Note: the PDK is modified. The flow below ran on ASAP7 with modified .lib files, in which the cells' delays, pin capacitances and power were randomly rescaled. The results are therefore not those of the original ASAP7. The other PDK files (.lef, .gds, wire RC) are unchanged.

$ cat config.mk
export PLATFORM = asap7
export DESIGN_NAME = timer_counter
export DESIGN_NICKNAME = d
export VERILOG_FILES = /design/src/rtl/timer_counter.sv
export SDC_FILE = /design/constraint.sdc
export NUM_CORES = 1
export LEC_CHECK = 0
export BUFFER_PORTS_ARGS = -buffer_cell BUFx2_ASAP7_75t_R
export CAP_MARGIN = 20
export CORE_ASPECT_RATIO = 1.4
export CORE_MARGIN = 0.75
export CORE_UTILIZATION = 55
export CORNER = TC
export CTS_BUF_LIST = BUFx4_ASAP7_75t_R
export CTS_CLUSTER_DIAMETER = 25
export DETAILED_ROUTE_END_ITERATION = 16
export HOLD_SLACK_MARGIN = 10.0
export PLACE_DENSITY = 0.89
export SYNTH_ARGS = -nofsm -noshare
export SYNTH_HDL_FRONTEND = slang
export SYNTH_SLANG_ARGS = --single-unit
export TC_NLDM_LIB_FILES = /design/modified/asap7sc7p5t_AO_RVT_TT_nldm_211120.lib /design/modified/asap7sc7p5t_INVBUF_RVT_TT_nldm_220122.lib /design/modified/asap7sc7p5t_OA_RVT_TT_nldm_211120.lib /design/modified/asap7sc7p5t_SIMPLE_RVT_TT_nldm_211120.lib /design/modified/asap7sc7p5t_SEQ_RVT_TT_nldm_220123.lib
export TNS_END_PERCENT = 10
$ cat constraint.sdc
# times in ps, capacitances in fF
create_clock -name clk -period 616 [get_ports clk]
set_clock_uncertainty 5 [all_clocks]
set_input_delay 123.2 -clock clk [delete_from_list [all_inputs] [get_ports clk]]
set_output_delay 123.2 -clock clk [all_outputs]
set_load 1 [all_outputs]
$ cat src/rtl/timer_counter.sv
// timer_counter: memory-mapped countdown timer for the CPU data bus.
//
// Register window (16 bytes at BASE, selected by addr[3:2]):
//   0x0 CTRL   bit0 EN, bits[2:1] MODE (01 = auto-reload, else one-shot), bit3 IM
//   0x4 PRESET read/write
//   0x8 COUNT  read-only
//   0xC        reads 0, writes ignored
// Stores use the same byte enables as data memory; reads are combinational.
//
// Optional build macro TC_PRESCALE_EN: when defined, an 8-bit prescaler
// divides the count rate by PRESCALE. When undefined, the count steps every cycle.
//
// Bus handshake: there is no valid/ready pair. A store is addr in the window
// with byteen != 0, and it commits on the rising edge of clk. A read is
// always accepted: rdata follows addr in the same cycle.
module timer_counter #(
    parameter logic [31:0] BASE     = 32'h0000_7F00,
    parameter int unsigned PRESCALE = 4
) (
    input  logic        clk,
    input  logic        reset,
    input  logic [31:0] addr,
    input  logic [3:0]  byteen,
    input  logic [31:0] wdata,
    output logic [31:0] rdata,
    output logic        hit,
    output logic        irq
);

    typedef enum logic [1:0] {
        ST_IDLE = 2'd0,
        ST_LOAD = 2'd1,
        ST_CNT  = 2'd2,
        ST_INT  = 2'd3
    } state_t;

    localparam logic [1:0] OFF_CTRL   = 2'd0;
    localparam logic [1:0] OFF_PRESET = 2'd1;
    localparam logic [1:0] OFF_COUNT  = 2'd2;
    localparam logic [1:0] OFF_RSVD   = 2'd3;

    state_t      state_q, state_d;
    logic [3:0]  ctrl_q, ctrl_d;
    logic [31:0] preset_q, preset_d;
    logic [31:0] count_q, count_d;
    logic        irq_flag_q, irq_flag_d;
    logic        irq_q, irq_d;

    // Decoded CTRL fields.
    logic       ctrl_en;
    logic [1:0] ctrl_mode;
    logic       ctrl_im;
    logic       reload_mode;

    assign ctrl_en     = ctrl_q[0];
    assign ctrl_mode   = ctrl_q[2:1];
    assign ctrl_im     = ctrl_q[3];
    assign reload_mode = (ctrl_mode == 2'b01);

    // Address decode and store strobes.
    logic wr_en;
    logic wr_ctrl;
    logic wr_preset;

    assign hit       = (addr[31:4] == BASE[31:4]);
    assign wr_en     = hit && (byteen != 4'b0000);
    assign wr_ctrl   = wr_en && (addr[3:2] == OFF_CTRL);
    assign wr_preset = wr_en && (addr[3:2] == OFF_PRESET);

    // Byte-lane addressing only; the low address bits carry no register select.
    logic unused_addr_bits;
    assign unused_addr_bits = ^addr[1:0];

    // Requests from the FSM to the register-update logic.
    logic fsm_set_flag;
    logic fsm_clr_flag;
    logic fsm_clr_en;

    // step_tick marks the cycles in which CNT may decrement or test for zero.
    logic step_tick;

`ifdef TC_PRESCALE_EN
    localparam logic [7:0] PSC_LAST = 8'(PRESCALE - 1);

    logic [7:0] psc_q, psc_d;

    assign step_tick = (psc_q == PSC_LAST);

    // Prescaler: cleared on LOAD, advances while counting, wraps on its last value.
    always_comb begin
        psc_d = psc_q;
        if (state_q == ST_LOAD) begin
            psc_d = 8'd0;
        end else if ((state_q == ST_CNT) && ctrl_en) begin
            psc_d = step_tick ? 8'd0 : (psc_q + 8'd1);
        end
    end

    // Prescaler register.
    always_ff @(posedge clk or posedge reset) begin
        if (reset) begin
            psc_q <= 8'd0;
        end else begin
            psc_q <= psc_d;
        end
    end
`else
    assign step_tick = 1'b1;

    logic [31:0] unused_prescale;
    assign unused_prescale = 32'(PRESCALE);
`endif

    // Replace each enabled byte lane of a register, keep the others.
    function automatic logic [31:0] merge_bytes(
        input logic [31:0] old_v,
        input logic [31:0] new_v,
        input logic [3:0]  be
    );
        logic [31:0] res;
        res = old_v;
        for (int i = 0; i < 4; i++) begin
            if (be[i]) begin
                res[8*i +: 8] = new_v[8*i +: 8];
            end
        end
        return res;
    endfunction

    // FSM next state and COUNT update; flag/EN side effects go out as requests.
    always_comb begin
        state_d      = state_q;
        count_d      = count_q;
        fsm_set_flag = 1'b0;
        fsm_clr_flag = 1'b0;
        fsm_clr_en   = 1'b0;
        case (state_q)
            ST_IDLE: begin
                if (ctrl_en) begin
                    state_d = ST_LOAD;
                end
            end
            ST_LOAD: begin
                count_d = preset_q;
                state_d = ST_CNT;
            end
            ST_CNT: begin
                if (!ctrl_en) begin
                    state_d = ST_IDLE;
                end else if (step_tick) begin
                    if (count_q == 32'd0) begin
                        state_d      = ST_INT;
                        fsm_set_flag = 1'b1;
                    end else begin
                        count_d = count_q - 32'd1;
                    end
                end
            end
            ST_INT: begin
                if (reload_mode) begin
                    // Auto-reload: the flag lives exactly one cycle.
                    state_d      = ST_LOAD;
                    fsm_clr_flag = 1'b1;
                end else begin
                    // One-shot: stop, keep the flag until software writes CTRL.
                    state_d    = ST_IDLE;
                    fsm_clr_en = 1'b1;
                end
            end
            default: begin
                state_d = ST_IDLE;
            end
        endcase
    end

    // Register file and flag update; a CTRL store overrides the FSM's EN clear,
    // while the FSM raising the flag wins over a same-edge CTRL store.
    always_comb begin
        ctrl_d     = ctrl_q;
        preset_d   = preset_q;
        irq_flag_d = irq_flag_q;

        if (fsm_clr_en) begin
            ctrl_d[0] = 1'b0;
        end
        if (wr_ctrl) begin
            if (byteen[0]) begin
                ctrl_d = wdata[3:0];
            end
            irq_flag_d = 1'b0;
        end
        if (wr_preset) begin
            preset_d = merge_bytes(preset_q, wdata, byteen);
        end
        if (fsm_clr_flag) begin
            irq_flag_d = 1'b0;
        end
        if (fsm_set_flag) begin
            irq_flag_d = 1'b1;
        end

        irq_d = irq_flag_q & ctrl_im;
    end

    // Combinational read mux; outside the window the bus sees zero.
    always_comb begin
        rdata = 32'd0;
        if (hit) begin
            case (addr[3:2])
                OFF_CTRL:   rdata = {28'd0, ctrl_q};
                OFF_PRESET: rdata = preset_q;
                OFF_COUNT:  rdata = count_q;
                OFF_RSVD:   rdata = 32'd0;
                default:    rdata = 32'd0;
            endcase
        end
    end

    // State registers; reset aborts any count in progress.
    always_ff @(posedge clk or posedge reset) begin
        if (reset) begin
            state_q    <= ST_IDLE;
            ctrl_q     <= 4'd0;
            preset_q   <= 32'd0;
            count_q    <= 32'd0;
            irq_flag_q <= 1'b0;
            irq_q      <= 1'b0;
        end else begin
            state_q    <= state_d;
            ctrl_q     <= ctrl_d;
            preset_q   <= preset_d;
            count_q    <= count_d;
            irq_flag_q <= irq_flag_d;
            irq_q      <= irq_d;
        end
    end

    assign irq = irq_q;

endmodule

$ cat asap7_excerpts/config.mk
# Excerpt of asap7/config.mk
# A value set with ?= is a default, which the design's own settings replace.
export DONT_USE_CELLS          = *x1p*_ASAP7* *xp*_ASAP7*
export DONT_USE_CELLS          += SDF* ICG*
export PLACE_DENSITY ?= 0.60
export MIN_ROUTING_LAYER       ?= M2
export MIN_CLK_ROUTING_LAYER   ?= M4
export MAX_ROUTING_LAYER       ?= M7
$ cat asap7_excerpts/tech.lef
# Excerpt of asap7/lef/asap7_tech_1x_201209.lef
LAYER M2
  TYPE ROUTING ;
  DIRECTION HORIZONTAL ;
  WIDTH 0.018 ;
  PITCH 0.045 0.036 ;
END M2
LAYER M3
  TYPE ROUTING ;
  DIRECTION VERTICAL ;
  PITCH 0.036 ;
  WIDTH 0.018 ;
END M3
LAYER M4
  TYPE ROUTING ;
  DIRECTION HORIZONTAL ;
  PITCH 0.048 ;
  WIDTH 0.024 ;
END M4
LAYER M5
  TYPE ROUTING ;
  DIRECTION VERTICAL ;
  PITCH 0.048 ;
  WIDTH 0.024 ;
END M5
LAYER M6
  TYPE ROUTING ;
  DIRECTION HORIZONTAL ;
  PITCH 0.064 ;
  WIDTH 0.032 ;
END M6
LAYER M7
  TYPE ROUTING ;
  DIRECTION VERTICAL ;
  PITCH 0.064 ;
  WIDTH 0.032 ;
  TYPE ROUTING ;
  DIRECTION VERTICAL ;
END M7
# Excerpt of asap7/lef/asap7sc7p5t_28_R_1x_220121a.lef
SITE asap7sc7p5t
  CLASS CORE ;
  SIZE 0.054 BY 0.270 ;
END asap7sc7p5t
$ cat asap7_excerpts/setRC.tcl
# Excerpt of asap7/setRC.tcl
# kohm/um and fF/um, for estimates until the routed wires are extracted.
set_layer_rc -layer M2 -resistance 4.62311E-02 -capacitance 1.84542E-01
set_layer_rc -layer M3 -resistance 3.63251E-02 -capacitance 1.53955E-01
set_layer_rc -layer M4 -resistance 2.03083E-02 -capacitance 1.89434E-01
set_layer_rc -layer M5 -resistance 1.93005E-02 -capacitance 1.71593E-01
set_layer_rc -layer M6 -resistance 1.18619E-02 -capacitance 1.76146E-01
set_layer_rc -layer M7 -resistance 1.25311E-02 -capacitance 1.47030E-01
set_wire_rc -signal -resistance 3.23151E-02 -capacitance 1.73323E-01
set_wire_rc -clock -resistance 5.13971E-02 -capacitance 1.44549E-01
$ cat asap7_excerpts/modified/cells.lib
/* Modified .lib (not the original ASAP7 values) */
/* Excerpt of the modified library that the flow read. Cells: for some kinds of gate, the type with
   the most instances after synthesis of run 1. It also covers part of the worst setup path after
   layout of run 1. Delay tables are given for some arcs of that path, cut to the rows and columns
   near its slews and loads. The other tables are samples, cut to their first index points. Units
   and nominal conditions, the same in each file, are given once. Everything else is left out. */
/* /design/modified/asap7sc7p5t_AO_RVT_TT_nldm_211120.lib (modified) */
library (asap7sc7p5t_AO_RVT_TT_nldm_211120) {
  delay_model : table_lookup;
  capacitive_load_unit (1,ff);
  leakage_power_unit : "1pW";
  time_unit : "1ps";
  voltage_unit : "1V";
  nom_voltage : 0.7;
  lu_table_template (delay_template_7x7_x1) {
    variable_1 : input_net_transition;
    variable_2 : total_output_net_capacitance;
  }
  cell (AO21x1_ASAP7_75t_R) {
    area : 0.08748;
    leakage_power () {
      value : 55.8132;
    }
    pin (Y) {
      direction : output;
      function : "(A1 * A2) + (B)";
      timing () {
        related_pin : "A1";
        timing_sense : positive_unate;
        timing_type : combinational;
        cell_rise (delay_template_7x7_x1) {
          index_1 ("5, 10");
          index_2 ("0.72, 1.44");
          values ( \
            "16.1554, 19.3262", \
            "17.2288, 20.3982" \
          );
        }
      }
    }
    pin (A1) {
      direction : input;
      capacitance : 0.594947;
    }
    pin (A2) {
      direction : input;
      capacitance : 0.609921;
    }
    pin (B) {
      direction : input;
      capacitance : 0.610689;
    }
  }
}
/* /design/modified/asap7sc7p5t_INVBUF_RVT_TT_nldm_220122.lib (modified) */
library (asap7sc7p5t_INVBUF_RVT_TT_nldm_211120) {
  lu_table_template (delay_template_7x7_x1) {
    variable_1 : input_net_transition;
    variable_2 : total_output_net_capacitance;
  }
  cell (BUFx2_ASAP7_75t_R) {
    area : 0.0729;
    leakage_power () {
      value : 91.4054;
    }
    pin (Y) {
      direction : output;
      function : "A";
      timing () {
        related_pin : "A";
        timing_sense : positive_unate;
        timing_type : combinational;
        cell_rise (delay_template_7x7_x1) {
          index_1 ("5, 10, 20, 40");
          index_2 ("1.44, 2.88");
          values ( \
            "20.7383, 24.7986", \
            "22.9152, 26.8902", \
            "26.8713, 30.8731", \
            "33.4312, 37.5584" \
          );
        }
        cell_fall (delay_template_7x7_x1) {
          index_1 ("5, 10, 20");
          index_2 ("1.44, 2.88, 5.76");
          values ( \
            "22.3475, 26.0364, 32.4044", \
            "24.3867, 28.1019, 34.4706", \
            "28.8395, 32.4511, 38.7388" \
          );
        }
      }
    }
    pin (A) {
      direction : input;
      capacitance : 0.598392;
    }
  }
  cell (BUFx3_ASAP7_75t_R) {
    area : 0.08748;
    pin (Y) {
      direction : output;
      function : "A";
      timing () {
        related_pin : "A";
        timing_sense : positive_unate;
        timing_type : combinational;
        cell_fall (delay_template_7x7_x1) {
          index_1 ("80, 160");
          index_2 ("5.76, 11.52");
          values ( \
            "52.5057, 60.8867", \
            "67.5159, 76.2207" \
          );
        }
      }
    }
    pin (A) {
      direction : input;
      capacitance : 0.705141;
    }
  }
  cell (INVx1_ASAP7_75t_R) {
    area : 0.04374;
    leakage_power () {
      value : 20.9751;
    }
    pin (Y) {
      direction : output;
      function : "!A";
      timing () {
        related_pin : "A";
        timing_sense : negative_unate;
        timing_type : combinational;
        cell_rise (delay_template_7x7_x1) {
          index_1 ("5, 10, 20");
          index_2 ("0.72, 1.44");
          values ( \
            "7.32158, 10.4317", \
            "9.22132, 12.3129", \
            "12.2888, 16.1847" \
          );
        }
      }
    }
    pin (A) {
      direction : input;
      capacitance : 0.502142;
    }
  }
}
/* /design/modified/asap7sc7p5t_OA_RVT_TT_nldm_211120.lib (modified) */
library (asap7sc7p5t_OA_RVT_TT_nldm_211120) {
  lu_table_template (delay_template_7x7_x1) {
    variable_1 : input_net_transition;
    variable_2 : total_output_net_capacitance;
  }
  power_lut_template (power_template_7x7_x1) {
    variable_1 : input_transition_time;
    variable_2 : total_output_net_capacitance;
  }
  cell (OA21x2_ASAP7_75t_R) {
    area : 0.10206;
    leakage_power () {
      value : 78.2417;
    }
    pin (Y) {
      direction : output;
      function : "(A1 * B) + (A2 * B)";
      timing () {
        related_pin : "A1";
        timing_sense : positive_unate;
        timing_type : combinational;
        cell_rise (delay_template_7x7_x1) {
          index_1 ("5, 10, 20");
          index_2 ("1.44, 2.88");
          values ( \
            "20.1935, 23.7242", \
            "21.6495, 25.1778", \
            "24.8187, 28.2934" \
          );
        }
      }
      internal_power () {
        related_pin : "B";
        when : "(!A1 * A2)";
        rise_power (power_template_7x7_x1) {
          index_1 ("5, 10, 20");
          index_2 ("1.44, 2.88");
          values ( \
            "0.145887, 0.152937", \
            "0.142777, 0.149614", \
            "0.139262, 0.142428" \
          );
        }
      }
    }
    pin (A1) {
      direction : input;
      capacitance : 0.599059;
    }
    pin (A2) {
      direction : input;
      capacitance : 0.631682;
    }
    pin (B) {
      direction : input;
      capacitance : 0.618466;
    }
  }
}
/* /design/modified/asap7sc7p5t_SIMPLE_RVT_TT_nldm_211120.lib (modified) */
library (asap7sc7p5t_SIMPLE_RVT_TT_nldm_211120) {
  lu_table_template (delay_template_7x7_x1) {
    variable_1 : input_net_transition;
    variable_2 : total_output_net_capacitance;
  }
  power_lut_template (power_template_7x7_x1) {
    variable_1 : input_transition_time;
    variable_2 : total_output_net_capacitance;
  }
  cell (AND4x1_ASAP7_75t_R) {
    area : 0.10206;
    leakage_power () {
      value : 54.3554;
    }
    pin (Y) {
      direction : output;
      function : "(A * B * C * D)";
      timing () {
        related_pin : "A";
        timing_sense : positive_unate;
        timing_type : combinational;
        cell_rise (delay_template_7x7_x1) {
          index_1 ("5, 10, 20");
          index_2 ("0.72, 1.44, 2.88");
          values ( \
            "25.3596, 29.3316, 36.0533", \
            "26.4465, 30.4525, 37.1246", \
            "28.9627, 32.9306, 39.6294" \
          );
        }
      }
    }
    pin (A) {
      direction : input;
      capacitance : 0.648136;
    }
    pin (B) {
      direction : input;
      capacitance : 0.602248;
    }
    pin (C) {
      direction : input;
      capacitance : 0.598741;
    }
    pin (D) {
      direction : input;
      capacitance : 0.618879;
    }
  }
  cell (NAND2x1_ASAP7_75t_R) {
    area : 0.08748;
    leakage_power () {
      value : 48.3548;
    }
    pin (Y) {
      direction : output;
      function : "(!A) + (!B)";
      timing () {
        related_pin : "A";
        timing_sense : negative_unate;
        timing_type : combinational;
        cell_rise (delay_template_7x7_x1) {
          index_1 ("5, 10, 20");
          index_2 ("0.72, 1.44");
          values ( \
            "7.36774, 9.47232", \
            "8.58567, 10.7593", \
            "11.183, 13.3157" \
          );
        }
      }
      internal_power () {
        related_pin : "B";
        rise_power (power_template_7x7_x1) {
          index_1 ("5, 10");
          index_2 ("0.72, 1.44");
          values ( \
            "0.160933, 0.167335", \
            "0.154602, 0.159617" \
          );
        }
      }
    }
    pin (A) {
      direction : input;
      capacitance : 1.02979;
    }
    pin (B) {
      direction : input;
      capacitance : 1.02994;
    }
  }
  cell (NOR2x1_ASAP7_75t_R) {
    area : 0.08748;
    leakage_power () {
      value : 31.1839;
    }
    pin (Y) {
      direction : output;
      function : "(!A * !B)";
      timing () {
        related_pin : "A";
        timing_sense : negative_unate;
        timing_type : combinational;
        cell_rise (delay_template_7x7_x1) {
          index_1 ("20, 40");
          index_2 ("0.72, 1.44, 2.88");
          values ( \
            "16.0377, 19.869, 26.6699", \
            "19.9137, 24.5288, 32.5476" \
          );
        }
      }
    }
    pin (A) {
      direction : input;
      capacitance : 1.17159;
    }
    pin (B) {
      direction : input;
      capacitance : 1.1901;
    }
  }
  cell (OR4x1_ASAP7_75t_R) {
    area : 0.10206;
    leakage_power () {
      value : 65.7319;
    }
    pin (Y) {
      direction : output;
      function : "(A) + (B) + (C) + (D)";
      timing () {
        related_pin : "A";
        timing_sense : positive_unate;
        timing_type : combinational;
        cell_fall (delay_template_7x7_x1) {
          index_1 ("10, 20, 40, 80");
          index_2 ("11.52, 23.04");
          values ( \
            "60.6612, 91.5833", \
            "62.59, 93.4939", \
            "67.2202, 98.1351", \
            "75.2726, 106.233" \
          );
        }
      }
      timing () {
        related_pin : "D";
        timing_sense : positive_unate;
        timing_type : combinational;
        cell_fall (delay_template_7x7_x1) {
          index_1 ("5, 10, 20");
          index_2 ("0.72, 1.44, 2.88");
          values ( \
            "30.0727, 33.4107, 38.8218", \
            "30.9014, 34.2291, 39.6394", \
            "32.4302, 35.775, 41.1847" \
          );
        }
      }
    }
    pin (A) {
      direction : input;
      capacitance : 0.590213;
    }
    pin (B) {
      direction : input;
      capacitance : 0.546336;
    }
    pin (C) {
      direction : input;
      capacitance : 0.542299;
    }
    pin (D) {
      direction : input;
      capacitance : 0.56156;
    }
  }
  cell (TIEHIx1_ASAP7_75t_R) {
    area : 0.04374;
    leakage_power () {
      value : 0.68393;
    }
    pin (H) {
      direction : output;
      function : "1";
    }
  }
  cell (XNOR2x2_ASAP7_75t_R) {
    area : 0.16038;
    leakage_power () {
      value : 130.095;
    }
    pin (Y) {
      direction : output;
      function : "(A * B) + (!A * !B)";
      timing () {
        related_pin : "A";
        timing_sense : positive_unate;
        timing_type : combinational;
        when : "B";
        cell_rise (delay_template_7x7_x1) {
          index_1 ("5, 10");
          index_2 ("1.44, 2.88");
          values ( \
            "18.5456, 21.6754", \
            "19.5234, 22.6529" \
          );
        }
      }
    }
    pin (A) {
      direction : input;
      capacitance : 0.943475;
    }
    pin (B) {
      direction : input;
      capacitance : 0.912138;
    }
  }
}
/* /design/modified/asap7sc7p5t_SEQ_RVT_TT_nldm_220123.lib (modified) */
library (asap7sc7p5t_SEQ_RVT_TT_nldm_220123) {
  lu_table_template (delay_template_7x7) {
    variable_1 : input_net_transition;
    variable_2 : total_output_net_capacitance;
  }
  power_lut_template (passive_power_template_7x1) {
    variable_1 : input_transition_time;
  }
  cell (DFFASRHQNx1_ASAP7_75t_R) {
    area : 0.37908;
    leakage_power () {
      value : 225.073;
    }
    pin (QN) {
      direction : output;
      function : "IQN";
      timing () {
        related_pin : "CLK";
        timing_sense : non_unate;
        timing_type : rising_edge;
        cell_rise (delay_template_7x7) {
          index_1 ("5, 10, 20");
          index_2 ("0.72, 1.44");
          values ( \
            "46.1574, 50.8253", \
            "47.7096, 52.376", \
            "50.7295, 55.4115" \
          );
        }
      }
    }
    pin (CLK) {
      direction : input;
      capacitance : 0.430496;
      internal_power () {
        when : "(!D * !RESETN * !SETN * !QN)";
        rise_power (passive_power_template_7x1) {
          index_1 ("5, 10");
          values ( \
            "0.19225, 0.190158" \
          );
        }
      }
    }
    pin (D) {
      direction : input;
      capacitance : 0.522361;
    }
    pin (RESETN) {
      direction : input;
      capacitance : 0.688005;
    }
    pin (SETN) {
      direction : input;
      capacitance : 1.00389;
    }
    ff (IQN,IQNN) {
      clear : "!SETN";
      clocked_on : "CLK";
      next_state : "!D";
      preset : "!RESETN";
    }
  }
}
Results with the modified .lib:
==> Word-level counts from Yosys, hierarchy flattened <==
Index checks and enable logic that the tools add are counted.
{ "totals": {"reg_bits": 72, "in_bits": 70, "out_inout_bits": 34, "elab_cells": 63} }
{ "op_classes": {"n_addsub": 1, "eq_ne": 12, "muxes": 23, "bitwise_logic": 1, "reduce_logical": 16} }
{ "op_table": {"columns": ["op", "count"], "rows": [
  ["case mux 32 bit (4 select lines)", 1],
  ["two-way mux 32 bit", 3],
  ["case mux 32 bit (2 select lines)", 1],
  ["zero test 32 bit", 1],
  ["subtractor 32 x 1 -> 32 bit (second input constant)", 1],
  ["== test 28 x 11 -> 1 bit (second input constant)", 1],
  ["two-way mux 1 bit", 14],
  ["AND reduction 2 bit", 6],
  ["== test 2 bit (second input constant)", 4],
  ["case mux 2 bit (4 select lines)", 1],
  ["== test 2 x 1 -> 1 bit (second input constant)", 3],
  ["two-way mux 2 bit", 3],
  ["!= test 2 bit (second input constant)", 3],
  ["zero test 2 bit", 2],
  ["nonzero test 4 bit", 1],
  ["logical AND 1 bit", 3],
  ["!= test 3 bit (second input constant)", 1],
  ["AND reduction 3 bit", 1],
  ["nonzero test 3 bit", 1],
  ["nonzero test 2 bit", 1],
  ["bitwise AND 1 bit", 1]
]} }

==> Depth between registers and ports, before layout <==
Gate-level depths: netlist of run 1.
{ "depth": {"depth_word": 6, "ltp_mapped": 8, "mapped_depth_nobuf": 5} }

==> Worst setup path after synthesis of run 1 <==
No wires, ideal clock.
{ "synth_path": {"path_type": "input port to output port", "start": "in addr[28]", "end": "out rdata[0]", "arrival_time_ps": 318.3, "required_time_ps": 487.8, "setup_slack_ps": 169.5, "path_stages": 6, "n_path_buf": 2, "path_cell_list": "OR4x1 OR3x1 OR4x1 BUFx2 BUFx2 NOR2x1"} }
{ "synth_between": {"elab_chain_len": 2} }
{ "synth_rtl": {"columns": ["element", "line_no", "source"], "rows": [
  ["from (decl)", "22", "input logic [31:0] addr,"],
  ["== test 28 x 11 -> 1 bit", "65", "assign hit = (addr[31:4] == BASE[31:4]);"],
  ["two-way mux 32 bit", "208", "if (hit) begin"],
  ["to (decl)", "25", "output logic [31:0] rdata,"]
]} }
No other way between the ends.

==> Final worst setup path of run 1 <==
{ "layout_path": {"start": "in addr[28]", "end": "out rdata[5]"} }
The elaborated chain is that of the path after synthesis.

==> Use of the excerpt's cells after synthesis of run 1 <==
{ "synth_cell_usage": {"columns": ["cell", "count", "total_area_um2"], "rows": [
  ["DFFASRHQNx1", 72, 27.294],
  ["INVx1", 57, 2.493],
  ["NAND2x1", 52, 4.549],
  ["OA21x2", 47, 4.797],
  ["NOR2x1", 39, 3.412],
  ["BUFx2", 32, 2.333],
  ["AND4x1", 24, 2.449],
  ["AO21x1", 24, 2.100],
  ["OR4x1", 9, 0.919],
  ["BUFx3", 7, 0.612],
  ["XNOR2x2", 1, 0.160],
  ["TIEHIx1", 1, 0.044],
  ["other types (20)", 168, 21.608],
  ["total", 533, 72.769]
]} }

==> Slew, load and delay along the final worst setup path of run 1 <==
With extracted wires. A load is pins plus wire; the timer also models wire resistance, so a delay can differ from the table's value at that load.
{ "layout_launch": {"path_type": "input port to output port", "input_arrival_ps": 123.2} }
{ "layout_arcs": {"columns": ["cell", "arc", "edge_in_out", "wire_delay_in_ps", "in_slew_ps", "fanout", "load_cap_fF", "cell_delay_ps", "t_out_ps"], "rows": [
  ["BUFx2", "A to Y", "fall to fall", 0.0, 0.1, 1, 0.69, 18.4, 141.7],
  ["OR4x1", "D to Y", "fall to fall", 0.1, 8.6, 1, 0.58, 30.0, 171.7],
  ["OR3x1", "C to Y", "fall to fall", 0.0, 10.4, 7, 4.67, 36.5, 208.3],
  ["OR4x1", "A to Y", "fall to fall", 0.6, 33.1, 13, 19.29, 80.1, 289.0],
  ["BUFx3", "A to Y", "fall to fall", 7.9, 126.7, 7, 8.91, 65.6, 362.5],
  ["NOR2x1", "A to Y", "fall to rise", 0.7, 34.9, 1, 0.86, 19.8, 383.1],
  ["BUFx2", "A to Y", "rise to rise", 0.1, 18.7, 1, 1.13, 25.5, 408.6]
]} }
{ "layout_path_end": {"arrival_time_ps": 408.7, "required_time_ps": 487.8, "setup_slack_ps": 79.1} }

Results with the modified .lib:
==> results of run 1 <==
[state kept, by name, indices dropped and copies added, names as in the netlist]
name and count:
count_q 32, preset_q 32, ctrl_q 4, state_q 2, irq 1, irq_flag_q 1
[path summary, 6_finish.rpt]
check / to / slack [ps] / start / depth (start not counted)
setup / recovery: rdata[5] / 79 / addr[28] / 7
hold / removal: count_q[15] / 53 / count_q[15] / 1
setup reg to reg: count_q[2] / 184 / state_q[0] / 4
hold reg to reg: count_q[15] / 53 / count_q[15] / 1
max in group asynchronous: count_q[19] / 379 / reset / 3
min in group asynchronous: preset_q[19] / 96 / reset / 2
[kinds of logic (layout without fill, tap and decap cells)]
group | after synthesis | in the layout | share of synthesized area
xor gates and xnor gates | 1 | 1 | 0.00220
other | 1 | 72 | 0.000601
AOI/OAI and AO/OA | 177 | 177 | 0.300
DFF | 72 | 72 | 0.375
buffers and inverters | 100 | 179 | 0.0827
and+or+nand+nor | 182 | 182 | 0.240
[cell type report]
class	count	area, sq um	share of cell area
tap	100	2.92	0.0342
sequential	72	27.3	0.320
clock buffer	9	0.919	0.0108
tie	72	3.15	0.0370
timing repair buffer	106	7.86	0.0922
clock inverter	7	1.14	0.0133
inverter	57	2.51	0.0294
multi-input combinational	360	39.4	0.463
[power breakdown]
part,internal (mW),switching (mW),leakage (nW)
Clock,0.0312,0.0539,1.09
Combinational,0.00892,0.0138,32.6
Sequential,0.0682,0.0000000960,9.71
Total,0.108,0.0677,43.4
[through the flow]
stage,setup WS (ps),cell area [sq um],utilization,hold slack [ps]
final,79.1,85.2,0.653,52.9
after global routing,73.7,85.2,0.653,52.8
after global placement,84.9,83.1,0.637,51.7
after detailed placement,83.7,83.1,0.637,52.0
after CTS,82.5,85.2,0.653,51.8
after floorplan,170,75.9,-,48.7
[routing by layer]
layer,part of all wire,GRT usage,vias to the layer above
M7,0,0,-
M6,0,0,0
M5,0.058,0.0481,0
M4,0.099,0.0236,101
M3,0.54,0.250,455
M2,0.31,0.238,3087
M1,-,-,2137
[worst max-delay path, stage by stage]
cell and delay (ps):
BUFx2 18, OR4x1 30, OR3x1 37, OR4x1 80, BUFx3 66, NOR2x1 20
BUFx2 25
[synth_stat cells]
master       number
DFFASRHQNx1      72
INVx1            57
NAND2x1          52
OA21x2           47
OA22x2           41
NOR2x1           39
BUFx2            32
OAI22x1          27
AND4x1           24
AO21x1           24
AND3x1           22
AO22x1           13
AND2x2           11
OR4x1             9
AO22x2            8
OR5x1             8
AOI21x1           7
BUFx3             7
AND5x1            6
BUFx6f            4
OR2x2             4
NAND3x1           3
OAI21x1           3
AND5x2            2
AO32x1            2
OA211x2           2
OR3x1             2
AOI211x1          1
AOI22x1           1
OA222x2           1
TIEHIx1           1
XNOR2x2           1
==> results_dict.tcl, run 1 <==
set metrics [dict create \
    status "complete, no violations" \
    postCtsSetupRepairBufs 0 \
    initialDrtViolationCount 217 \
    wl_m4_um 157 \
    port_buffers 101 \
    synth_top_area_frac 0.375 \
    ys_types 32 \
    placedCellCount 767 \
    path_clk_slew_ps 28 \
    max-slew-margin-rel 0.198 \
    die_w_um 11.2 \
    cts_resized 0 \
    synth_top_area_cell "DFFASRHQNx1" \
    drive_above_1_share 0.351 \
    gr-total-overflow 0 \
    wirelength_um 1590 \
    cts-htree-levels 3 \
    final_common_cell "BUFx2" \
    nets 748 \
    numCtsBuffers 9 \
    worstSetupStartpointType "input port" \
    die_area_sq_um 170 \
    end_kind "output pin" \
    clockBufferDepth 2 \
    fin_crit_ps 537 \
    critPathMaxFanout 13 \
    stdcell_count 783 \
    place_congestion 0.609 \
    yosys_warnings 1 \
    layout_common_cells "BUFx2 (101), DFFASRHQNx1 (72), TIEHIx1 (72)" \
    seq_area_frac_synth 0.375 \
    core_area_sq_um 130 \
    wl_per_cell_um 2.03 \
    hold_violations 0 \
    grt_pass1_wl_um 2540 \
    rows 50 \
    cts_tree "built" \
    synth_seq_cells 72 \
    dp_hpwl_um 1130 \
    final_antenna_net_count 0 \
    min_period_over_period 0.872 \
    cap_violations 0 \
    setup_viol 0 \
    syn_area_sq_um 72.8 \
    fp.dieH_um 15.1 \
    avgSynthCellArea_sq_um 0.137 \
    tightestPinTransition_ps 257 \
    m2Wirelength_um 486 \
    fill_cells 659 \
    clock_latency_ps 81 \
    dr.pass1.iters 4 \
    vias_per_cell 7.38 \
    synth_cells 533 \
    peakVddDrop_mv 1.50 \
    critPathKind "in -> out" \
    synthTopCellsByArea "DFFASRHQNx1 (38%), OA22x2 (8.2%), OA21x2 (6.6%)" \
    cts_root_buf "BUFx4" \
    wl_m3_um 850 \
    track_usage 0.115 \
    initial_core_util 0.558 \
    drc_errors 0 \
    drv_slew 0 \
    grt_pass1_vias 5614 \
    ios 104 \
    final.setup.tns_ps 0 \
    antenna_cells 0 \
    max_freq_ghz 1.86 \
    min_path_type "reg -> reg" \
    p_total_mw 0.176 \
    clock-sinks 72 \
    crit_arrival_ps 409 \
    grt_setup_unrepaired "false" \
    required_ps 488 \
    hold_buffers 0 \
    grt_max_degree 56 \
    syn2layout_area_growth_pct 17.1 \
    vias 5780 \
    p_leak_nw 43.4 \
    p_per_area_nw_per_um2 2070 \
]
(Power assumes the default switching activity.)
==> inputs of run 2 (changes only) <==
--- a/config.mk
+++ b/config.mk
@@ -5,7 +5,7 @@
 export SDC_FILE = /design/constraint.sdc
 export NUM_CORES = 1
 export LEC_CHECK = 0
-export BUFFER_PORTS_ARGS = -buffer_cell BUFx2_ASAP7_75t_R
+export BUFFER_PORTS_ARGS = -buffer_cell BUFx3_ASAP7_75t_R
 export CAP_MARGIN = 20
 export CORE_ASPECT_RATIO = 1.4
 export CORE_MARGIN = 0.75
Results with the modified .lib:
==> run 2 against run 1 <==
Global-route usage up 0.33 points. Clock power down 2.7%. Combinational power up 10%. Critical path type unchanged. Sequential share of layout area down 0.43 points. Critical path depth up 1.
==> results_dict.tcl, run 2 (synthesis gave the netlist of run 1 again) <==
set metrics [dict create \
    final_antenna_net_count 0 \
    min_period_over_period 0.813 \
    hold_buffers 0 \
    reg_top3 "count_q (32), preset_q (32), ctrl_q (4)" \
    critPathKind "in -> out" \
    core_area_sq_um 130 \
    fin_crit_ps 501 \
    ios 104 \
    cts_tree "built" \
    die_area_sq_um 170 \
    min_path_type "reg -> reg" \
    hp-start "count_q[15]" \
    p_per_area_nw_per_um2 2040 \
    port_buffers 101 \
    place_ws_ps 118 \
    wl_m4_um 167 \
    cts-htree-levels 3 \
    clock_latency_ps 82 \
    status "complete, no violations" \
    layout_common_cells "BUFx3 (104), DFFASRHQNx1 (72), TIEHIx1 (72)" \
    syn2layout_area_growth_pct 18.7 \
    postCtsSetupRepairBufs 0 \
    r2r_slack_ps 178 \
    crit_arrival_ps 373 \
    p_seq_frac 0.388 \
    dp_hpwl_um 1170 \
    hold_depth 1 \
    drv_slew 0 \
    clockBufferDepth 2 \
    dpl_cell_area_sq_um 84.8 \
    end_kind "output pin" \
    track_usage 0.119 \
    place_congestion 0.600 \
    layout_setup_ws_ps 115 \
    antenna_cells 0 \
    crit_chain "BUFx3 -> OR4x1 -> OR3x1 -> OR4x1 -> BUFx6f -> INVx1 -> OA21x2 -> BUFx3" \
    drc_errors 0 \
    cts_resized 0 \
    worstSetupStartpointType "input port" \
    initialDrtViolationCount 254 \
    fp.dieH_um 15.1 \
    vias 5766 \
    power.switching_mw 0.0664 \
    setup_viol 0 \
    max-slew-margin-rel 0.333 \
    cpLargestDelayFamily "buffers and inverters" \
    rr_worst_depth 4 \
    p_leak_nw 46.8 \
    cpMaxStageDelayCell "BUFx6f" \
    grt_pass1_wl_um 2570 \
    hold_violations 0 \
    pwr-share-comb 0.142 \
    grt_pass1_vias 5571 \
    grt_setup_unrepaired "false" \
    cts_root_buf "BUFx4" \
    fill_cells 686 \
    cap_violations 0 \
    numCtsBuffers 9 \
    vias_per_cell 7.36 \
    rows 50 \
    gr-total-overflow 0 \
    p_int_mw 0.109 \
    grt_max_degree 43 \
    final.setup.tns_ps 0 \
    final_common_cell "BUFx3" \
    die_w_um 11.2 \
    pwr-share-clk 0.470 \
    clock-sinks 72 \
    dr.pass1.iters 4 \
    max_freq_ghz 2.00 \
    wl_m3_um 860 \
    nets 748 \
    fin_area_sq_um 86.3 \
    cp.buffers_inverters 4 \
    m2Wirelength_um 478 \
    hold_path_end "count_q[15]" \
    path_clk_slew_ps 29 \
    cpPeakStageDelay_ps 46 \
    r2r_end "count_q[2]" \
    initial_core_util 0.558 \
    wirelength_um 1610 \
    required_ps 488 \
    wl_per_cell_um 2.05 \
    drive_above_1_share 0.351 \
    swShare 0.378 \
    peakVddDrop_mv 0.993 \
    post-route-util 0.662 \
    tightestPinTransition_ps 213 \
    critPathMaxFanout 32 \
    r2r-start "state_q[0]" \
]
==> run 2: cell count changes in the layout (fill, tap and decap cells not counted) <==
| cell | before | now |
|---|---|---|
| CKINVDCx5p33 | 2 | 0 |
| BUFx12f | 0 | 1 |
| BUFx2 | 101 | 0 |
| INVx3 | 0 | 2 |
| BUFx3 | 4 | 104 |
==> run 2: metrics by stage <==
stage,hold slack (ps),power (mW),instances
final,50.2,0.176,783
after global placement,51.2,0.0950,766
after floorplan,48.7,0.0838,604
after global routing,52.3,0.181,783
after CTS,50.9,0.175,783
after detailed placement,51.2,0.0953,767
==> run 2: final cells by class <==
cell class	instances	area, sq um	area share
tie	72	3.15	0.0365
timing repair buffer	106	9.51	0.110
tap	100	2.92	0.0338
clock inverter	7	0.642	0.00743
sequential	72	27.3	0.316
multi-input combinational	360	39.4	0.456
clock buffer	9	0.919	0.0106
inverter	57	2.51	0.0290
==> run 2: worst max-delay path by stage <==
stage	startpoint	endpoint	slack [ps]	depth (start not counted)
finish	addr[28]	rdata[1]	115	8
global route	addr[3]	rdata[5]	106	6
CTS	addr[28]	rdata[1]	116	8
detailed placement	addr[28]	rdata[1]	118	8
global placement	addr[28]	rdata[1]	121	8
floorplan	addr[28]	rdata[0]	170	6
==> run 2: metal layers <==
layer  global-route usage  share of wire  vias up
M7                      0              0        -
M6                      0              0        0
M5                 0.0505          0.064        0
M4                 0.0267           0.10      105
M3                  0.257           0.53      438
M2                  0.242           0.30     3086
M1                      -              -     2137
==> run 2: power groups by stage <==
stage	combinational [mW]	sequential, mW	clock (mW)
after global routing	0.0264	0.0682	0.0870
after detailed placement	0.0247	0.0706	0
after global placement	0.0244	0.0706	0
final	0.0250	0.0682	0.0828
after floorplan	0.0130	0.0708	0
after CTS	0.0248	0.0682	0.0820
==> inputs of run 3 (changes only) <==
--- a/config.mk
+++ b/config.mk
@@ -5,11 +5,12 @@
 export SDC_FILE = /design/constraint.sdc
 export NUM_CORES = 1
 export LEC_CHECK = 0
+export ABC_AREA = 1
 export BUFFER_PORTS_ARGS = -buffer_cell BUFx3_ASAP7_75t_R
 export CAP_MARGIN = 20
 export CORE_ASPECT_RATIO = 1.4
 export CORE_MARGIN = 0.75
-export CORE_UTILIZATION = 55
+export CORE_UTILIZATION = 54
 export CORNER = TC
 export CTS_BUF_LIST = BUFx4_ASAP7_75t_R
 export CTS_CLUSTER_DIAMETER = 25
==> constraint.sdc (replaced) <==
# times in ps, capacitances in fF
create_clock -name clk -period 440 [get_ports clk]
set_clock_uncertainty 5 [all_clocks]
set_input_delay 88 -clock clk [delete_from_list [all_inputs] [get_ports clk]]
set_output_delay 88 -clock clk [all_outputs]
set_load 1 [all_outputs]
Results with the modified .lib:
==> run 3 against run 2 <==
Power increased by 28%. Largest power group unchanged. Area after synthesis is 24% higher. Worst setup slack lost 85 ps. Synthesized cell count rose by 41%. Global-route usage decreased by 0.93 points. Clock power up 35%. Register-to-register slack lost 110 ps. Combinational power is 44% higher.
==> results_dict.tcl, run 3 <==
set metrics [dict create \
    min_path_type "in -> reg" \
    wl_per_cell_um 1.75 \
    vias_per_cell 6.24 \
    critPathKind "in -> out" \
    initial_core_util 0.547 \
    layout_common_cells "NAND2x1 (220), INVx1 (144), BUFx3 (109)" \
    die_area_sq_um 209 \
    grt_setup_unrepaired "false" \
    fin_area_sq_um 105 \
    cts_tree "built" \
    synthXorXnorAreaFrac 0.0142 \
    whs_ps 18.4 \
    syn_area_sq_um 90.2 \
    min_period_over_period 0.933 \
    wirelength_um 1810 \
    final_common_cell "NAND2x1" \
    port_buffers 101 \
    grt_max_degree 41 \
    avgSynthCellArea_sq_um 0.120 \
    nets 986 \
    track_usage 0.109 \
    status "complete, no violations" \
    synth_top_area_cell "DFFASRHQNx1" \
    drv_slew 0 \
    ios 104 \
    postSynth.asyncResetShare 1.00 \
    synth_comb_area_leader "simple AND/OR/NAND/NOR gates" \
    yosys_warnings 1 \
    hold_violations 0 \
    path_clk_slew_ps 29 \
    p_leak_nw 52.7 \
    end_kind "output pin" \
    yosys_most_used_dff "DFFASRHQNx1" \
    grt_pass1_vias 6377 \
    gr-total-overflow 0 \
    numCtsBuffers 9 \
    yosys.area_share.simple 0.457 \
    syn2layout_area_growth_pct 16.8 \
    max_freq_ghz 2.44 \
    path_common_cell "NAND2x1" \
    yosysMostFrequentCell "NAND2x1" \
    die_w_um 12.4 \
    synth_seq_cells 72 \
    drive_above_1_share 0.225 \
    initialDrtViolationCount 140 \
    hold_buffers 0 \
    synth_compound_area_frac 0.116 \
    dp_hpwl_um 1430 \
    cpMaxStageDelayCell "BUFx6f" \
    clock-sinks 72 \
    core_area_sq_um 165 \
    yosys.area_share.adder 0 \
    cts_resized 0 \
    synth_top_area_frac 0.303 \
    drc_errors 0 \
    place_congestion 0.602 \
    dr.pass1.iters 4 \
    tightestPinTransition_ps 169 \
    dpl_cell_area_sq_um 104 \
    fill_cells 851 \
    rows 56 \
    seq_area_frac_synth 0.303 \
    synthTopCellsByCount "NAND2x1 (220), INVx1 (145), DFFASRHQNx1 (72), NAND3x1 (69), OAI21x1 (29)" \
    max-slew-margin-rel 0.472 \
    crit_chain "BUFx3 -> INVx1 -> NAND2x1 -> NOR2x1 -> NAND2x1 -> NOR2x1 -> NAND2x1 -> INVx2 -> BUFx6f -> NAND2x1 -> INVx1 -> BUFx3" \
    setup_viol 0 \
    grt_pass1_wl_um 2940 \
    crit_arrival_ps 317 \
    cap_violations 0 \
    fin_crit_ps 410 \
    required_ps 347 \
    postCtsSetupRepairBufs 0 \
    ys_types 29 \
    final_antenna_net_count 0 \
    antenna_cells 0 \
    clock_latency_ps 80 \
    reg_top3 "count_q (32), preset_q (32), ctrl_q (4)" \
    p_per_area_nw_per_um2 2140 \
    peakVddDrop_mv 1.24 \
    final.setup.tns_ps 0 \
    cts-htree-levels 3 \
    fp.dieH_um 16.8 \
    cts_root_buf "BUFx4" \
    worstSetupStartpointType "input port" \
    critPathMaxFanout 14 \
    synth_cells 751 \
    synthTopCellsByArea "DFFASRHQNx1 (30%), NAND2x1 (21%), NAND3x1 (12%)" \
    vias 6446 \
    clockBufferDepth 2 \
    cpPeakStageDelay_ps 46 \
]
-- run 3: cell types whose count changed after synthesis, moves of 25 or more --
| cell | previous run | this run |
|---|---|---|
| OA22x2 | 41 | 0 |
| OAI22x1 | 27 | 2 |
| OAI21x1 | 3 | 29 |
| NAND3x1 | 3 | 69 |
| OA21x2 | 47 | 0 |
| INVx1 | 57 | 145 |
| NAND2x1 | 52 | 220 |
-- run 3: cells by family after synthesis --
logic type	count (synthesis)
xor gates and xnor gates	8
AOI/OAI and AO/OA	91
buffers and inverters	181
DFF	72
and+or+nand+nor	398
other	1
-- run 3: worst paths after layout --
check                           start      endpoint  slack, ps  cells past startpoint
setup / recovery              addr[5]     rdata[12]         30                     12
hold / removal               wdata[7]   preset_q[7]         18                      3
setup reg to reg           count_q[5]   count_q[19]         67                     10
hold reg to reg            irq_flag_q           irq         49                      1
max in group asynchronous       reset   count_q[19]        278                      3
min in group asynchronous       reset  preset_q[24]         40                      2
-- run 3: through the flow --
step / cells / util / total power [mW] / setup WS (ps)
floorplan: 822 / - / 0.0977 / 81.2
global placement: 1017 / 0.629 / 0.115 / 34.0
detailed placement: 1017 / 0.629 / 0.115 / 29.7
CTS: 1033 / 0.639 / 0.224 / 29.3
global route: 1033 / 0.639 / 0.232 / 20.7
finish: 1033 / 0.639 / 0.225 / 29.6
-- run 3: cell type report --
type | count | area [sq um] | share of cell area
flip-flops and latches | 72 | 27.3 | 0.259
repair buffers | 115 | 10.4 | 0.0988
inverters | 149 | 6.62 | 0.0628
tie cells | 72 | 3.15 | 0.0299
clock buffers | 9 | 0.919 | 0.00872
multi-input cells | 497 | 53.0 | 0.503
clock inverters | 7 | 0.744 | 0.00706
well taps | 112 | 3.27 | 0.0310
-- run 3: critical path, delay by kind of cell --
family	cells	cell delay, ps
AND/OR/NAND/NOR	6	91
buffers and inverters	6	130
-- run 3: power by group --
group / internal, mW / switching (mW) / total (mW)
Sequential: 0.0770 / 0.00000000242 / 0.0770
Clock: 0.0402 / 0.0719 / 0.112
Combinational: 0.0134 / 0.0224 / 0.0359
-- run 3: per-layer routing --
layer,track usage,up-vias,part of all wire,wire length [um]
M7,0,-,0,0
M6,0,0,0,0
M5,0.0298,0,0.033,60
M4,0.0214,69,0.089,160
M3,0.253,386,0.57,1020
M2,0.222,3441,0.31,559
M1,-,2550,-,-
